### src/rtl/activation_lut_loader.sv
// Run-time loader for the 16-entry activation LUT: streams signed samples in over
// valid/ready and serves the interpolator's base/next read pair combinationally.
module activation_lut_loader #(
  parameter int DATA_WIDTH = 8,
  parameter int ADDR_WIDTH = 4,
  parameter int DEPTH      = 16
) (
  input  logic                  clk,
  input  logic                  rst,
  input  logic                  load__start,
  input  logic                  load__abort,
  input  logic                  wr__valid,
  output logic                  wr__ready,
  input  logic [DATA_WIDTH-1:0] wr__data,
  output logic                  busy,
  output logic                  done,
  output logic                  table__valid,
  input  logic [ADDR_WIDTH-1:0] address,
  output logic [DATA_WIDTH-1:0] base,
  output logic [DATA_WIDTH-1:0] next__data
);

  localparam logic [ADDR_WIDTH-1:0] LAST_IDX = ADDR_WIDTH'(DEPTH - 1);

  typedef enum logic [1:0] {
    S_IDLE = 2'd0,
    S_LOAD = 2'd1,
    S_DONE = 2'd2
  } state_t;

  state_t                        state_q, state_d;
  logic [ADDR_WIDTH-1:0]         cnt_q, cnt_d;
  logic                          tv_q, tv_d;
  logic                          we;
  logic signed [DATA_WIDTH-1:0]  entry_q [DEPTH];
  logic [ADDR_WIDTH-1:0]         addr_nxt;

  // The interpolator's upper neighbour clamps at the last entry instead of wrapping.
  function automatic logic [ADDR_WIDTH-1:0] sat_next_addr(input logic [ADDR_WIDTH-1:0] a);
    if (a == LAST_IDX) begin
      return a;
    end
    return a + 1'b1;
  endfunction

  always_comb begin
    state_d   = state_q;
    cnt_d     = cnt_q;
    tv_d      = tv_q;
    we        = 1'b0;
    wr__ready = 1'b0;
    busy      = 1'b0;
    done      = 1'b0;
    case (state_q)
      S_IDLE: begin
        if (load__start) begin
          state_d = S_LOAD;
          cnt_d   = '0;
          tv_d    = 1'b0;
        end
      end
      S_LOAD: begin
        wr__ready = 1'b1;
        busy      = 1'b1;
        // Abort wins over a coincident beat so a half-written sample never lands.
        if (load__abort) begin
          state_d = S_IDLE;
        end else if (wr__valid) begin
          we    = 1'b1;
          cnt_d = cnt_q + 1'b1;
          if (cnt_q == LAST_IDX) begin
            state_d = S_DONE;
          end
        end
      end
      S_DONE: begin
        done    = 1'b1;
        tv_d    = 1'b1;
        state_d = S_IDLE;
      end
      default: begin
        state_d = S_IDLE;
      end
    endcase
  end

  always_ff @(posedge clk or negedge rst) begin
    if (!rst) begin
      state_q <= S_IDLE;
      cnt_q   <= '0;
      tv_q    <= 1'b0;
    end else begin
      state_q <= state_d;
      cnt_q   <= cnt_d;
      tv_q    <= tv_d;
    end
  end

  always_ff @(posedge clk or negedge rst) begin
    if (!rst) begin
      for (int i = 0; i < DEPTH; i++) begin
        entry_q[i] <= '0;
      end
    end else if (we) begin
      entry_q[cnt_q] <= wr__data;
    end
  end

  assign table__valid = tv_q;
  assign addr_nxt     = sat_next_addr(address);
  assign base         = entry_q[address];
  assign next__data   = entry_q[addr_nxt];

endmodule

### config.mk
export PLATFORM = ihp-sg13g2
export DESIGN_NAME = activation_lut_loader
export DESIGN_NICKNAME = d
export VERILOG_FILES = /design/src/rtl/activation_lut_loader.sv
export SDC_FILE = /design/constraint.sdc
export NUM_CORES = 1
export LEC_CHECK = 0
export ABC_AREA = 1
export CAP_MARGIN = 20
export CORE_MARGIN = 17
export CORE_UTILIZATION = 59
export DETAILED_ROUTE_END_ITERATION = 6
export DONT_BUFFER_PORTS = 1
export GPL_TIMING_DRIVEN = 0
export MAX_ROUTING_LAYER = Metal4
export PLACE_DENSITY_LB_ADDON = 0.25
export RECOVER_POWER = 100
export SKIP_LAST_GASP = 1
export SYNTH_ARGS = -nofsm -noshare
export SYNTH_HDL_FRONTEND = slang
export SYNTH_SLANG_ARGS = --single-unit
### constraint.sdc
create_clock -name clk -period 3.2 [get_ports clk]
set_input_delay 0.32 -clock clk [delete_from_list [all_inputs] [get_ports clk]]
set_output_delay 0.32 -clock clk [all_outputs]
set_load 0.02 [all_outputs]
### ihp-sg13g2_excerpts/config.mk
# Some lines of ihp-sg13g2/config.mk
# The design's config.mk overrides what is set with ?=.
export DONT_USE_CELLS += \
sg13g2_lgcp_1 \
sg13g2_sighold \
sg13g2_slgcp_1 \
sg13g2_dfrbp_2
export IO_PLACER_V ?= Metal2
export IO_PLACER_H ?= Metal3
export MIN_ROUTING_LAYER    ?= Metal2
export MAX_ROUTING_LAYER    ?= Metal5
### ihp-sg13g2_excerpts/tech.lef
# Some lines of ihp-sg13g2/lef/sg13g2_tech.lef
LAYER Metal2
  TYPE ROUTING ;
  DIRECTION VERTICAL ;
  PITCH 0.48 ;
  WIDTH 0.20 ;
END Metal2
LAYER Metal3
  TYPE ROUTING ;
  DIRECTION HORIZONTAL ;
  PITCH 0.42 ;
  WIDTH 0.20 ;
END Metal3
LAYER Metal4
  TYPE ROUTING ;
  DIRECTION VERTICAL ;
  PITCH 0.48 ;
  WIDTH 0.20 ;
END Metal4
LAYER Metal5
  TYPE ROUTING ;
  DIRECTION HORIZONTAL ;
  PITCH 0.42 ;
  WIDTH 0.20 ;
END Metal5
# Some lines of ihp-sg13g2/lef/sg13g2_stdcell.lef
SITE CoreSite
  CLASS CORE ;
  SIZE 0.48 BY 3.78 ;
END CoreSite
### ihp-sg13g2_excerpts/setRC.tcl
# Some lines of ihp-sg13g2/setRC.tcl
# kohm/um and pF/um, for estimates until the routed wires are extracted.
set_layer_rc -layer Metal2 -resistance 2.53519E-03 -capacitance 1.69121E-04
set_layer_rc -layer Metal3 -resistance 1.54329E-03 -capacitance 1.82832E-04
set_layer_rc -layer Metal4 -resistance 6.31424E-04 -capacitance 1.66454E-04
set_layer_rc -layer Metal5 -resistance 6.84051E-04 -capacitance 8.57431E-05
set_wire_rc -signal -resistance 2.07259E-03 -capacitance 1.73072E-04
set_wire_rc -clock -resistance 2.48603E-03 -capacitance 1.44812E-04
### ihp-sg13g2_excerpts/cells.lib
/* Parts of the Liberty data used for synthesis and timing (excerpt, values as in the source). It
   holds, for a selection of cell families, the type with the most total area after synthesis (run
   1). It also covers part of the worst setup path after layout (run 1). Delay tables are given for
   some arcs of that path, cut to the rows and columns near its slews and loads. Other cells,
   attributes and tables are omitted. */
/* ihp-sg13g2/lib/sg13g2_stdcell_typ_1p20V_25C.lib */
library (sg13g2_stdcell_typ_1p20V_25C) {
  delay_model : table_lookup;
  capacitive_load_unit (1,pf);
  leakage_power_unit : "1pW";
  time_unit : "1ns";
  voltage_unit : "1V";
  input_threshold_pct_fall : 50;
  input_threshold_pct_rise : 50;
  nom_temperature : 25;
  nom_voltage : 1.2;
  output_threshold_pct_fall : 50;
  output_threshold_pct_rise : 50;
  slew_lower_threshold_pct_fall : 20;
  slew_lower_threshold_pct_rise : 20;
  slew_upper_threshold_pct_fall : 80;
  slew_upper_threshold_pct_rise : 80;
  operating_conditions (sg13g2_stdcell_typ_1p20V_25C) {
    process : 1;
    temperature : 25;
    voltage : 1.2;
  }
  lu_table_template (TIMING_DELAY_7x7ds1) {
    variable_1 : input_net_transition;
    variable_2 : total_output_net_capacitance;
  }
  cell (sg13g2_buf_1) {
    area : 7.2576;
    pin (X) {
      direction : "output";
      function : "A";
      timing () {
        related_pin : "A";
        timing_sense : positive_unate;
        timing_type : combinational;
        cell_fall (TIMING_DELAY_7x7ds1) {
          index_1 ("0.0186, 0.0966");
          index_2 ("0.039, 0.0648, 0.108, 0.18");
          values ( \
            "0.142774, 0.200168, 0.296146, 0.455843", \
            "0.177085, 0.234525, 0.330515, 0.491617" \
          );
        }
      }
    }
    pin (A) {
      direction : "input";
      capacitance : 0.00226339;
    }
  }
  cell (sg13g2_buf_8) {
    area : 23.5872;
    pin (X) {
      direction : "output";
      function : "A";
      timing () {
        related_pin : "A";
        timing_sense : positive_unate;
        timing_type : combinational;
        cell_rise (TIMING_DELAY_7x7ds1) {
          index_1 ("0.0186, 0.0966");
          index_2 ("0.001, 0.1872, 0.312");
          values ( \
            "0.0558704, 0.128711, 0.172578", \
            "0.0936785, 0.167695, 0.211413" \
          );
        }
      }
    }
    pin (A) {
      direction : "input";
      capacitance : 0.00856578;
    }
  }
  cell (sg13g2_dfrbpq_1) {
    area : 48.9888;
    cell_leakage_power : 510.516;
    pin (Q) {
      direction : "output";
      function : "IQ";
    }
    pin (CLK) {
      direction : "input";
      capacitance : 0.00276968;
    }
    pin (D) {
      direction : "input";
      capacitance : 0.00141962;
    }
    pin (RESET_B) {
      direction : "input";
      capacitance : 0.00508666;
    }
    ff (IQ,IQN) {
      clear : "RESET_B'";
      clocked_on : "CLK";
      next_state : "D";
    }
  }
  cell (sg13g2_inv_1) {
    area : 5.4432;
    pin (Y) {
      direction : "output";
      function : "!(A)";
      timing () {
        related_pin : "A";
        timing_sense : negative_unate;
        timing_type : combinational;
        cell_fall (TIMING_DELAY_7x7ds1) {
          index_1 ("0.174, 0.3294");
          index_2 ("0.039, 0.0648");
          values ( \
            "0.196172, 0.259858", \
            "0.259958, 0.33725" \
          );
        }
      }
    }
    pin (A) {
      direction : "input";
      capacitance : 0.00286745;
    }
  }
  cell (sg13g2_nand2_1) {
    area : 7.2576;
    cell_leakage_power : 81.2456;
    pin (Y) {
      direction : "output";
      function : "!(A*B)";
      timing () {
        related_pin : "A";
        timing_sense : negative_unate;
        timing_type : combinational;
        cell_fall (TIMING_DELAY_7x7ds1) {
          index_1 ("0.0186, 0.0966");
          index_2 ("0.0234, 0.039, 0.0648");
          values ( \
            "0.124142, 0.187883, 0.29313", \
            "0.165599, 0.230177, 0.335584" \
          );
        }
      }
      timing () {
        related_pin : "B";
        timing_sense : negative_unate;
        timing_type : combinational;
        cell_fall (TIMING_DELAY_7x7ds1) {
          index_1 ("0.174, 0.3294, 0.6408");
          index_2 ("0.0234, 0.039");
          values ( \
            "0.196359, 0.264002", \
            "0.247586, 0.323694", \
            "0.327295, 0.421046" \
          );
        }
      }
    }
    pin (A) {
      direction : "input";
      capacitance : 0.00288593;
    }
    pin (B) {
      direction : "input";
      capacitance : 0.00297812;
    }
  }
  cell (sg13g2_nand3_1) {
    area : 9.072;
    pin (Y) {
      direction : "output";
      function : "!(A*B*C)";
      timing () {
        related_pin : "B";
        timing_sense : negative_unate;
        timing_type : combinational;
        cell_rise (TIMING_DELAY_7x7ds1) {
          index_1 ("0.0966, 0.174, 0.3294, 0.6408");
          index_2 ("0.001, 0.0234");
          values ( \
            "0.057047, 0.136423", \
            "0.0721303, 0.171405", \
            "0.0919035, 0.226326", \
            "0.116275, 0.306293" \
          );
        }
      }
    }
    pin (A) {
      direction : "input";
      capacitance : 0.00287977;
    }
    pin (B) {
      direction : "input";
      capacitance : 0.00300949;
    }
    pin (C) {
      direction : "input";
      capacitance : 0.00297917;
    }
  }
  cell (sg13g2_nor2b_2) {
    area : 12.7008;
    pin (Y) {
      direction : "output";
      function : "!(A+!B_N)";
      timing () {
        related_pin : "A";
        timing_sense : negative_unate;
        timing_type : combinational;
        cell_rise (TIMING_DELAY_7x7ds1) {
          index_1 ("0.0966, 0.174, 0.3294");
          index_2 ("0.001, 0.0468");
          values ( \
            "0.0513053, 0.202243", \
            "0.0617032, 0.235822", \
            "0.0761514, 0.293664" \
          );
        }
      }
    }
    pin (A) {
      direction : "input";
      capacitance : 0.00567165;
    }
    pin (B_N) {
      direction : "input";
      capacitance : 0.00268047;
    }
  }
  cell (sg13g2_o21ai_1) {
    area : 9.072;
    cell_leakage_power : 126.64;
    pin (Y) {
      direction : "output";
      function : "!((A1+A2)*B1)";
    }
    pin (A1) {
      direction : "input";
      capacitance : 0.00337155;
    }
    pin (A2) {
      direction : "input";
      capacitance : 0.0033406;
    }
    pin (B1) {
      direction : "input";
      capacitance : 0.00320963;
    }
  }
}
[Word level (Yosys, flattened, before mapping)]
Cells that the tools add are included.
W data, S select, Z words.
Cells by class
  reduce and logical (&&, ||, !) cells: 7
  add/subtract/negate cells: 2
  multiply operators: 0
  div/mod/pow operators: 0
  bitwise operators: 3
  shift-type cells: 0
  equality and inequality tests: 9
  order comparisons: 4
  multiplexer cells: 28
Operators with widths (number)
  $bwmux W128: 1
  $bmux W8 S4: 2
  $mux W8: 5
  $demux W8 S4: 1
  $mux W4: 5
  $ge A5 B5 Y1 const B: 3
  $not A4 Y5: 3
  $add A4 B1 Y4 const B: 2
  $eq A4 B4 Y1 const B: 2
  $mux W2: 4
  $pmux W4 S2: 1
  $mux W1: 7
  $ne A2 B2 Y1 const B: 3
  $ne A3 B3 Y1 const B: 2
  $lt A5 B1 Y1 const B: 1
  $pmux W2 S2: 1
  $reduce_and A4 Y1: 1
  $reduce_bool A2 Y1: 2
  $reduce_and A3 Y1: 1
  $eq A2 B1 Y1 const B: 1
  $eq A2 B2 Y1 const B: 1
  $logic_not A2 Y1: 1
  $pmux W1 S2: 1
  $reduce_and A2 Y1: 1
  $logic_and A1 B1 Y1: 1
Storage, ports and cells
  bits of input ports: 17
  latch bits: 0
  memories kept: 0
  logic and storage cells: 72
  ROM bits: 0
  register bits after elaboration: 135
  output and inout bits: 20
  RAM bits: 0

[Longest topological paths before layout]
Gate-level depths: netlist (run 1).
  depth after elaboration: 7
  gate-level depth with buffers: 15
  mapped depth without buffers: 11

[Worst setup path before layout (run 1)]
OpenSTA, ideal clock, no wires.
  path type: input port to output port
  start point: in address[1]
  end point: out next__data[1]
  cell stages on the path: 14
  data arrival time: 1.235 ns
  buffers on the path: 5
  required time: 2.880 ns
  path slack: 1.645 ns
  cells stage by stage: buf_8 -> nand2_2 -> nor2b_2 -> nand2_2 -> buf_4 -> nand2_2 -> buf_8 -> buf_16 -> buf_16 -> nand2_1 -> nand3_1 -> nand3_1 -> nand2_1 -> nand2_1
Between the ends
  word-level cells in the longest chain between the ends: 7
  elaborated cells on any way between the ends: 9
  classes of those cells: add/sub: 1; eq/ne: 1; mux: 6; bitwise: 1
Ends and longest elaborated chain
  start, declared: line 18  | input logic [ADDR_WIDTH-1:0] address,
  branches (longest 2 deep; another with $add A4 B1 Y4)
  $mux W4 (*): line 43  | return a + 1'b1;
  $not A4 Y5 (implied by the code) (*): line 112  | assign next__data = entry_q[addr_nxt];
  $bmux W8 S4 (*): line 112
  $mux W8 (implied by the code) (*) (2 in series): line 112
  end, declared: line 20  | output logic [DATA_WIDTH-1:0] next__data
Mark *: on every way between the ends. The select of a mux whose other input is x is not followed.

[Worst setup path after layout (run 1)]
  start point: in address[1]
  end point: out next__data[7]
The elaborated chain is that of the path after synthesis.

[Use of the excerpt's cells after synthesis (run 1)]
Cells by type
  dfrbpq_1: number 135, area of all instances 6613.5 sq um
  nand2_1: number 229, area of all instances 1662.0 sq um
  o21ai_1: number 174, area of all instances 1578.5 sq um
  nand3_1: number 89, area of all instances 807.4 sq um
  buf_8: number 14, area of all instances 330.2 sq um
  inv_1: number 49, area of all instances 266.7 sq um
  buf_1: number 27, area of all instances 196.0 sq um
  nor2b_2: number 1, area of all instances 12.7 sq um
  types not in the excerpt (18): number 331, area of all instances 3310.9 sq um
  total: number 1049, area of all instances 14777.9 sq um

[Slew, load and delay along the final worst setup path (run 1)]
Extracted parasitics: loads include the wires, and delays are computed at the effective capacitance, not at the whole load.
Launch
  path type: input port to output port
  arrival at the input port: 0.3200 ns
Arc by arc
  buf_1: pins A to X, transitions rise to rise, input wire delay 0.0000 ns, input transition 0.0001 ns, fanout 3, load 0.0172 pF, cell delay 0.0891 ns
  buf_1: pins A to X, transitions rise to rise, input wire delay 0.0001 ns, input transition 0.0772 ns, fanout 8, load 0.0540 pF, cell delay 0.2252 ns
  nand2_1: pins B to Y, transitions rise to fall, input wire delay 0.0000 ns, input transition 0.2246 ns, fanout 3, load 0.0280 pF, cell delay 0.2334 ns
  nor2b_2: pins A to Y, transitions fall to rise, input wire delay 0.0002 ns, input transition 0.1844 ns, fanout 2, load 0.0121 pF, cell delay 0.1056 ns
  nand2_2: pins A to Y, transitions rise to fall, input wire delay 0.0001 ns, input transition 0.0893 ns, fanout 1, load 0.0050 pF, cell delay 0.0572 ns
  buf_4: pins A to X, transitions fall to fall, input wire delay 0.0000 ns, input transition 0.0485 ns, fanout 7, load 0.0520 pF, cell delay 0.1114 ns
  nand2_2: pins A to Y, transitions fall to rise, input wire delay 0.0018 ns, input transition 0.0538 ns, fanout 4, load 0.0288 pF, cell delay 0.0756 ns
  buf_8: pins A to X, transitions rise to rise, input wire delay 0.0001 ns, input transition 0.0901 ns, fanout 3, load 0.0211 pF, cell delay 0.0984 ns
  buf_1: pins A to X, transitions rise to rise, input wire delay 0.0002 ns, input transition 0.0269 ns, fanout 8, load 0.0528 pF, cell delay 0.2006 ns
  inv_1: pins A to Y, transitions rise to fall, input wire delay 0.0004 ns, input transition 0.2195 ns, fanout 5, load 0.0571 pF, cell delay 0.2615 ns
  buf_8: pins A to X, transitions fall to fall, input wire delay 0.0010 ns, input transition 0.2098 ns, fanout 3, load 0.0388 pF, cell delay 0.1471 ns
  buf_1: pins A to X, transitions fall to fall, input wire delay 0.0002 ns, input transition 0.0366 ns, fanout 8, load 0.0682 pF, cell delay 0.2151 ns
  nand3_1: pins B to Y, transitions fall to rise, input wire delay 0.0007 ns, input transition 0.2142 ns, fanout 1, load 0.0037 pF, cell delay 0.0903 ns
  nand3_1: pins A to Y, transitions rise to fall, input wire delay 0.0000 ns, input transition 0.0675 ns, fanout 1, load 0.0094 pF, cell delay 0.1140 ns
  nand2_1: pins B to Y, transitions fall to rise, input wire delay 0.0002 ns, input transition 0.1182 ns, fanout 1, load 0.0098 pF, cell delay 0.0902 ns
  nand2_1: pins A to Y, transitions rise to fall, input wire delay 0.0002 ns, input transition 0.0679 ns, fanout 1, load 0.0407 pF, cell delay 0.2204 ns
End of the path
  data arrival time: 2.6628 ns
  required time: 2.8800 ns
  path slack: 0.2172 ns

==> results of run 1 <==
==> cells in the final DEF (no fill, tap or decap), drive strengths merged <==
master and instances:
nand2b 46, nor2b 8, dlygate4sd2 1, nand2 253, nand3 89, buf 194
o21ai 174, inv 63, nor3 1, dfrbpq 135, a22oi 9, a21o 1
a221oi 14, nor2 111, a21oi 64, nand3b 14
==> worst max-delay path by stage <==
stage / start / to
after CTS: address[1] / next__data[3]
after floorplan: address[1] / next__data[1]
final: address[1] / next__data[7]
after global placement: address[2] / next__data[0]
after global routing: address[1] / next__data[7]
after detailed placement: address[1] / next__data[3]
==> registers in the layout, summed over array words and instances (netlist names) <==
register,flops
cnt_q,4
entry_q,128
state_q,2
table__valid,1
==> cell type report <==
class / instances / area, sq um
plain buffers: 74 / 936.2
fillers: 1239 / 7856
inverters: 56 / 328.4
clock buffers: 49 / 1504
clock inverters: 7 / 38.10
repair buffers: 72 / 522.5
multi-input cells: 784 / 6675
flip-flops and latches: 135 / 6613
==> per-layer routing <==
metal / share of wire / up-vias
Metal5: 0 / -
Metal4: 0.13 / 0
Metal3: 0.48 / 809
Metal2: 0.39 / 3938
Metal1: - / 3850
==> worst max-delay path, cell delays in order <==
cell and delay (ps):
buf_1 90, buf_1 230, nand2_1 230, nor2b_2 110, nand2_2 60, buf_4 110, nand2_2 80, buf_8 100
buf_1 200, inv_1 260, buf_8 150, buf_1 220, nand3_1 90, nand3_1 110, nand2_1 90, nand2_1 220
==> cell families (layout without fill, tap and decap cells) <==
group,after synthesis,in the layout
simple gates,522,522
compound gates,262,262
buf+inv,130,258
flops,135,135
==> power groups by stage <==
stage	Combinational, mW	Sequential, mW	Clock [mW]
final	0.795	3.00	2.12
after global placement	0.725	3.00	0
after floorplan	0.585	2.90	0
after CTS	0.784	2.99	2.12
after global routing	0.863	3.01	2.21
after detailed placement	0.776	3.00	0
==> impl_metrics.env, run 1 <==
export IMPL_status="finished with violations"
export IMPL_violations="fanout limit"
export IMPL_numCtsBuffers=49
export IMPL_cts_tree="built"
export IMPL_seqPwrFrac=0.507
export IMPL_avgSynthCellArea_sq_um=14.09
export IMPL_gp_congestion=0.6585
export IMPL_worst_ep_required_time_ps=2880
export IMPL_synth_area_top_cells="dfrbpq_1 45%, nand2_1 11%, o21ai_1 11%"
export IMPL_cts_resized=0
export IMPL_cts_setup_buffers=0
export IMPL_startpoint_type="input port"
export IMPL_finalHoldViolations=0
export IMPL_drc=0
export IMPL_synthTopCellsByCount="229 x nand2_1, 174 x o21ai_1, 135 x dfrbpq_1, 104 x nor2_1, 89 x nand3_1"
export IMPL_pwr_share_comb=0.134
export IMPL_finalSetupViolCount=0
export IMPL_tightest_slew_ps=442.0
export IMPL_grt_overflow=0
export IMPL_final_area_sq_um=16620
export IMPL_switching_share=0.2252
export IMPL_r2r_end="entry_q[71]$_DFFE_PN0P_"
export IMPL_vdd_ir_drop_max_mv=11.82
export IMPL_rsz0062_at_grt="false"
export IMPL_cap_violations=0
export IMPL_die_h_um=192.3
export IMPL_route_metal4_wl_um=5609
export IMPL_ios=37
export IMPL_yosys_warnings=1
export IMPL_clock_fmax_ghz=0.3353
export IMPL_cts_hold_fix_buffers=0
export IMPL_p_int_mw=4.583
export IMPL_synth_most_common_cell="nand2_1"
export IMPL_grt_max_degree=136
export IMPL_final_util=0.6790
export IMPL_synth_top_area_frac=0.4475
export IMPL_synth_compound_area_frac=0.1673
export IMPL_timing_final_ws_setup_ps=217.2
export IMPL_grt_util_metal2=0.3476
export IMPL_finalNonFillerCells=1177
export IMPL_whs_ps=41.87
export IMPL_synthesis_nets=1066
export IMPL_yosys_area_share_simple=0.2905
export IMPL_globalRoutemetal4Util=0.01299
export IMPL_grt_pass1_wl_um=61650
export IMPL_placed_area_sq_um=15300
export IMPL_grt_usage=0.2112
export IMPL_initial_core_util=0.6038
export IMPL_yosys_area_share_xor_xnor=0
export IMPL_total_power_mw=5.916
export IMPL_fin_worst_skew_ps=8.280
export IMPL_cts_sinks=135
export IMPL_period_share=0.9321
export IMPL_clk_latency_ps=380
export IMPL_viasPerCell=7.304
export IMPL_drt_initial_drc_count=990
export IMPL_ys_seq_area_frac=0.4475
export IMPL_synth_comb_area_leader="simple AND/OR/NAND/NOR gates"
export IMPL_area_growth_pct=12.45
export IMPL_muxShareOfSynthArea=0
export IMPL_antenna_found_initial=0
export IMPL_maxSlewViolCount=0
export IMPL_place_ws_ps=506.2
export IMPL_syn_inst=1049
export IMPL_htree_levels=5
export IMPL_reg2reg_slack_ps=1170
export IMPL_clockBufferDepth=3
export IMPL_worstReg2RegStart="state_q[0]$_DFFE_PN0P_"
export IMPL_rows=41
export IMPL_clk_pin_slew_ps=30
export IMPL_fin_crit_ps=2983
export IMPL_grt_pass1_vias=7903
export IMPL_cts_root_buf="buf_8"
export IMPL_antenna_left=0
export IMPL_wl_per_cell_um=35.77
export IMPL_holdPathEnd="entry_q[5]$_DFFE_PN0P_"
export IMPL_dieWidth_um=192.3
export IMPL_wirelength_um=42110
export IMPL_grt_util_metal3=0.2596
export IMPL_metal2_length_um=16370
export IMPL_holdPathStages=2
export IMPL_ys_ff_latch=135
export IMPL_pwr_share_clk=0.359
export IMPL_core_sq_um=24470
export IMPL_vias=8597
export IMPL_taps=0
export IMPL_wl_metal3_um=20130
export IMPL_slew_headroom=0.8237
export IMPL_dp_cells=1121
export IMPL_busiest_layer="Metal2"
export IMPL_min_from="wr__data[5]"
export IMPL_firstDrtPassIters=5
export IMPL_r2r_cells=10
export IMPL_critPathMaxFanout=8
export IMPL_drv_fanout=1
export IMPL_p_leak_nw=591.9
export IMPL_place_port_buffers=0
export IMPL_antenna_cells=0
export IMPL_switchingPower_mw=1.332
export IMPL_fin_tns_setup_ps=0
export IMPL_hpwlAfterDp_um=31260
export IMPL_nNetsFinal=1189
export IMPL_crit_type="input port to output pin"
export IMPL_yosysUniqueCellTypes=26
export IMPL_synth_largest_area_cell="dfrbpq_1"
export IMPL_synth_ff_type="dfrbpq_1"
export IMPL_synth_area_sq_um=14780
export IMPL_die_area_sq_um=36970
export IMPL_end_kind="output pin"
export IMPL_critPathArrivalTime_ps=2660
export IMPL_pwr_density_cell_nw_per_um2=356.0
export IMPL_drive_gt1_frac=0.08241
export IMPL_hold_path_class="input port to register"
No activity file was read; power rests on OpenSTA's default activity.
==> run 2, diff against run 1 <==
--- a/config.mk
+++ b/config.mk
@@ -7,7 +7,6 @@
 export LEC_CHECK = 0
 export ABC_AREA = 1
 export CAP_MARGIN = 20
-export CORE_MARGIN = 17
 export CORE_UTILIZATION = 59
 export DETAILED_ROUTE_END_ITERATION = 6
 export DONT_BUFFER_PORTS = 1
==> run 2 against run 1 <==
  * The flow still finishes with violations (fanout limit)
  * Clock power hardly changed
  * Sequential power hardly changed
  * First-iteration DRC count is 16% lower
  * Hold slack better by 5.5 ps
  * Flip-flop and latch count stayed put
  * Clock skew is 17 ps higher
  * Worst setup slack worse by 30 ps
  * Register-to-register slack better by 110 ps
  * Fmax is 0.99% lower
  * Largest cell class unchanged
==> impl_metrics.env, run 2 (same netlist as run 1, synthesis figures left out) <==
export IMPL_grt_pass1_wl_um=60580
export IMPL_critPathArrivalTime_ps=2690
export IMPL_top_register="entry_q"
export IMPL_final_cell_mix="247 x nand2_1, 174 x o21ai_1, 135 x dfrbpq_1"
export IMPL_die_area_sq_um=37350
export IMPL_clockBufferDepth=3
export IMPL_core_sq_um=24470
export IMPL_nFillCells=1222
export IMPL_grt_pass1_vias=7969
export IMPL_vias=8403
export IMPL_cts_root_buf="buf_8"
export IMPL_cts_hold_fix_buffers=0
export IMPL_reg2reg_slack_ps=1280
export IMPL_antenna_left=0
export IMPL_cts_resized=0
export IMPL_clk_pin_slew_ps=20
export IMPL_ios=37
export IMPL_maxSlewViolCount=0
export IMPL_fin_tns_setup_ps=0
export IMPL_vdd_ir_drop_max_mv=12.97
export IMPL_place_ws_ps=496.0
export IMPL_cap_violations=0
export IMPL_end_kind="output pin"
export IMPL_tightest_slew_ps=438.0
export IMPL_worst_ep_required_time_ps=2880
export IMPL_final_util=0.6786
export IMPL_period_share=0.9414
export IMPL_grt_max_degree=136
export IMPL_fin_crit_ps=3013
export IMPL_crit_type="input port to output pin"
export IMPL_wirelength_um=41120
export IMPL_nNetsFinal=1189
export IMPL_rsz0062_at_grt="false"
export IMPL_p_leak_nw=597.3
export IMPL_die_h_um=193.3
export IMPL_status="finished with violations"
export IMPL_gp_congestion=0.6777
export IMPL_drive_gt1_frac=0.08156
export IMPL_pwr_density_cell_nw_per_um2=355.2
export IMPL_hold_path_class="input port to async pin"
export IMPL_antenna_cells=0
export IMPL_initial_core_util=0.6038
export IMPL_cts_sinks=135
export IMPL_dieWidth_um=193.3
export IMPL_final_area_sq_um=16610
export IMPL_drc=0
export IMPL_largest_registers="entry_q (128), cnt_q (4), state_q (2)"
export IMPL_grt_usage=0.2050
export IMPL_finalSetupViolCount=0
export IMPL_placed_area_sq_um=15300
export IMPL_area_growth_pct=12.39
export IMPL_total_power_mw=5.899
export IMPL_hpwlAfterDp_um=30720
export IMPL_largest_register_ffs=128
export IMPL_clk_latency_ps=390
export IMPL_viasPerCell=7.139
export IMPL_clock_fmax_ghz=0.3319
export IMPL_numCtsBuffers=49
export IMPL_fin_worst_skew_ps=25.09
export IMPL_finalHoldViolations=0
export IMPL_grt_overflow=0
export IMPL_final_common_cell="nand2_1"
export IMPL_rows=41
export IMPL_antenna_found_initial=0
export IMPL_taps=0
export IMPL_critPathMaxFanout=8
export IMPL_cts_setup_buffers=0
export IMPL_wl_per_cell_um=34.94
export IMPL_cts_tree="built"
export IMPL_drv_fanout=1
export IMPL_htree_levels=5
export IMPL_violations="fanout limit"
export IMPL_firstDrtPassIters=4
export IMPL_slew_headroom=0.8253
export IMPL_startpoint_type="input port"
export IMPL_place_port_buffers=0
export IMPL_drt_initial_drc_count=832
export IMPL_timing_final_ws_setup_ps=187.4
run 2: metrics by stage:
step / instances / hold slack (ps)
6_report: 1177 / 47.35
5_1_grt: 1177 / 15.97
4_1_cts: 1177 / 39.40
3_5_place_dp: 1121 / 280.5
3_3_place_gp: 1049 / 277.4
2_1_floorplan: 1049 / 267.7
run 2: path summary, 6_finish.rpt:
| check | start | endpoint | cells past startpoint |
|---|---|---|---|
| hold / removal | rst | entry_q[112]$_DFFE_PN0P_ | 0 |
| hold reg to reg | entry_q[22]$_DFFE_PN0P_ | entry_q[22]$_DFFE_PN0P_ | 2 |
| setup reg to reg | state_q[0]$_DFFE_PN0P_ | entry_q[69]$_DFFE_PN0P_ | 10 |
| max in group asynchronous | rst | entry_q[20]$_DFFE_PN0P_ | 0 |
| min in group clk | wr__data[5] | entry_q[5]$_DFFE_PN0P_ | 2 |
| setup / recovery | address[1] | next__data[7] | 17 |
run 2: cell type report:
class / count / area (sq um) / area share
multi-input cells: 784 / 6675 / 0.4019
clock buffers: 49 / 1504 / 0.09056
flip-flops and latches: 135 / 6613 / 0.3982
clock inverters: 7 / 38.10 / 0.002294
repair buffers: 72 / 522.5 / 0.03146
plain buffers: 74 / 927.2 / 0.05582
inverters: 56 / 328.4 / 0.01977
run 2: power breakdown:
part | switching [mW] | internal [mW]
registers | 0.213 | 2.78
clock network | 0.629 | 1.49
logic | 0.474 | 0.318
total | 1.32 | 4.58
run 2: worst max-delay path, cell delays in order:
cell and delay [ps]:
buf_1 100, buf_1 240, nand2_1 230, nor2b_2 100
nand2_2 50, buf_4 110, nand2_2 50, buf_8 100
buf_16 80, buf_1 310, buf_16 170, buf_1 270
a21oi_1 130, o21ai_1 70, nand2_1 80, nand2_1 50
nand2_1 240
run 2: per-layer routing:
layer   wire length, um  vias to the layer above  share of wire  track usage
Metal1                -                     3846              -            -
Metal2            16810                     3904           0.41       0.3381
Metal3            19700                      653           0.48       0.2514
Metal4             4609                        0           0.11      0.01284
Metal5                0                        -              0            -
==> run 3, diff against run 2 <==
--- a/config.mk
+++ b/config.mk
@@ -5,7 +5,6 @@
 export SDC_FILE = /design/constraint.sdc
 export NUM_CORES = 1
 export LEC_CHECK = 0
-export ABC_AREA = 1
 export CAP_MARGIN = 20
 export CORE_UTILIZATION = 59
 export DETAILED_ROUTE_END_ITERATION = 6
==> run 3 against run 2 <==
  * The run still ends with fanout limit unresolved
  * Clock power barely moved
  * Sequential share of layout area rose by 1.9 points
  * Core utilization is 0.075 points lower
  * Non-clock buffer count down 26
  * Combinational power is 22% lower
  * Critical endpoint is now next__data[1]
==> impl_metrics.env, run 3 <==
export IMPL_syn_inst=690
export IMPL_final_common_cell="mux2_1"
export IMPL_drc=0
export IMPL_finalNonFillerCells=789
export IMPL_die_h_um=190.3
export IMPL_synthTopCellsByCount="179 x mux2_1, 135 x dfrbpq_1, 49 x nor2_1, 48 x o21ai_1, 44 x nand2_1"
export IMPL_top_register="entry_q"
export IMPL_antenna_found_initial=0
export IMPL_p_int_mw=4.429
export IMPL_cts_root_buf="buf_8"
export IMPL_synth_largest_area_cell="dfrbpq_1"
export IMPL_grt_overflow=0
export IMPL_nNetsFinal=801
export IMPL_ys_ff_latch=135
export IMPL_worst_ep_required_time_ps=2880
export IMPL_gp_congestion=0.6551
export IMPL_taps=0
export IMPL_switchingPower_mw=1.043
export IMPL_clk_pin_slew_ps=20
export IMPL_cts_resized=0
export IMPL_vias=6090
export IMPL_drv_fanout=1
export IMPL_ys_seq_area_frac=0.4649
export IMPL_total_power_mw=5.473
export IMPL_period_share=0.8469
export IMPL_antenna_cells=0
export IMPL_violations="fanout limit"
export IMPL_ios=37
export IMPL_fin_worst_skew_ps=4.677
export IMPL_hpwlAfterDp_um=23530
export IMPL_pwr_share_comb=0.113
export IMPL_cap_violations=0
export IMPL_drt_initial_drc_count=514
export IMPL_vdd_ir_drop_max_mv=2.653
export IMPL_drive_gt1_frac=0.07605
export IMPL_die_area_sq_um=36210
export IMPL_synth_most_common_cell="mux2_1"
export IMPL_fin_tns_setup_ps=0
export IMPL_htree_levels=5
export IMPL_numCtsBuffers=49
export IMPL_maxSlewViolCount=0
export IMPL_critPathMaxFanout=8
export IMPL_tightest_slew_ps=465.9
export IMPL_dp_cells=733
export IMPL_final_util=0.6779
export IMPL_antenna_left=0
export IMPL_crit_type="input port to output pin"
export IMPL_clockBufferDepth=3
export IMPL_finalSetupViolCount=0
export IMPL_clk_latency_ps=370
export IMPL_placed_area_sq_um=14540
export IMPL_synth_ff_type="dfrbpq_1"
export IMPL_grt_pass1_wl_um=48690
export IMPL_seqPwrFrac=0.501
export IMPL_synthesis_nets=707
export IMPL_yosysUniqueCellTypes=27
export IMPL_nFillCells=1010
export IMPL_initial_core_util=0.6088
export IMPL_fin_crit_ps=2710
export IMPL_synth_top_area_frac=0.4649
export IMPL_wl_per_cell_um=41.71
export IMPL_status="finished with violations"
export IMPL_slew_headroom=0.8142
export IMPL_place_port_buffers=0
export IMPL_critPathArrivalTime_ps=2390
export IMPL_clock_fmax_ghz=0.3690
export IMPL_avgSynthCellArea_sq_um=20.62
export IMPL_yosys_warnings=1
export IMPL_viasPerCell=7.719
export IMPL_finalHoldViolations=0
export IMPL_dieWidth_um=190.3
export IMPL_rsz0062_at_grt="false"
export IMPL_final_area_sq_um=15840
export IMPL_synth_area_top_cells="dfrbpq_1 46%, mux2_1 23%, mux4_1 8.3%"
export IMPL_grt_max_degree=136
export IMPL_cts_hold_fix_buffers=0
export IMPL_rows=40
export IMPL_cts_tree="built"
export IMPL_grt_usage=0.1701
export IMPL_area_growth_pct=11.35
export IMPL_wirelength_um=32910
export IMPL_pwr_density_cell_nw_per_um2=345.5
export IMPL_r2r_cells=9
export IMPL_largest_registers="entry_q (128), cnt_q (4), state_q (2)"
export IMPL_core_sq_um=23370
export IMPL_cts_setup_buffers=0
export IMPL_largest_register_ffs=128
export IMPL_hold_path_class="input port to async pin"
export IMPL_cts_sinks=135
export IMPL_pwr_share_clk=0.387
export IMPL_end_kind="output pin"
export IMPL_synth_area_sq_um=14230
export IMPL_firstDrtPassIters=5
export IMPL_startpoint_type="input port"
export IMPL_grt_pass1_vias=6062
export IMPL_switching_share=0.1907
export IMPL_final_cell_mix="179 x mux2_1, 135 x dfrbpq_1, 109 x buf_1"
export IMPL_p_leak_nw=592.4
## run 3: cell count changes in the layout (fill, tap and decap cells not counted), sizes merged, moves of 24 or more
| cell | delta |
|---|---|
| mux2 | +179 |
| inv | -49 |
| nand2b | -36 |
| a21oi | -28 |
| mux4 | +31 |
| o21ai | -126 |
| nor2 | -62 |
| nand2 | -208 |
| nand3 | -74 |
| buf | -24 |
## run 3: final cells by class
| type | count | area (sq um) | share of cell area |
|---|---|---|---|
| Multi-Input combinational cell | 471 | 6711 | 0.4237 |
| Sequential cell | 135 | 6613 | 0.4175 |
| Clock buffer | 49 | 1504 | 0.09495 |
| Buffer | 77 | 624.2 | 0.03940 |
| Timing Repair Buffer | 43 | 312.1 | 0.01970 |
| Clock inverter | 7 | 38.10 | 0.002405 |
| Inverter | 7 | 38.10 | 0.002405 |
## run 3: cells by family after synthesis
family / share of synthesized area
buffers and inverters: 0.06186
flip-flops: 0.4649
AND/OR/NAND/NOR: 0.08418
multiplexers: 0.3113
XOR/XNOR: 0.001020
AO/OA/AOI/OAI: 0.07672
## run 3: metrics by stage
step,worst slack [ps],hold slack (ps)
after global placement,1318,288.2
after detailed placement,854.6,284.7
after CTS,884.3,66.01
final,490.1,63.85
after global routing,429.2,73.92
after floorplan,1549,263.6
## run 3: path summary, 6_finish.rpt
kind | slack (ps) | from | endpoint
max in group asynchronous | 3060 | rst | entry_q[0]$_DFFE_PN0P_
worst max register to register | 1230 | state_q[0]$_DFFE_PN0P_ | entry_q[67]$_DFFE_PN0P_
worst max-delay path | 490 | address[2] | next__data[1]
worst min register to register | 290 | state_q[1]$_DFFE_PN0P_ | state_q[0]$_DFFE_PN0P_
min in group clk | 90 | load__start | state_q[0]$_DFFE_PN0P_
worst min-delay path | 60 | rst | entry_q[106]$_DFFE_PN0P_
## run 3: power by group through the flow
| stage | clock, mW | sequential [mW] | combinational (mW) |
|---|---|---|---|
| 2_1_floorplan | 0 | 2.70 | 0.488 |
| 3_3_place_gp | 0 | 2.74 | 0.578 |
| 3_5_place_dp | 0 | 2.75 | 0.615 |
| 4_1_cts | 2.12 | 2.73 | 0.621 |
| 5_1_grt | 2.21 | 2.75 | 0.658 |
| 6_report | 2.12 | 2.74 | 0.616 |
## run 3: critical path, cell delays in order
cell	delay, ps
buf_1	100
buf_1	160
nand2b_1	70
buf_1	240
mux2_1	160
buf_1	110
buf_1	190
buf_1	350
mux2_1	240
o21ai_1	100
a21oi_1	100
mux2_1	240
## run 3: layer usage
metal	global-route usage	up-vias	routed length, um
Metal3	0.1968	361	15090
Metal1	-	2812	-
Metal5	-	-	0
Metal2	0.3006	2917	15230
Metal4	0.005174	0	2583
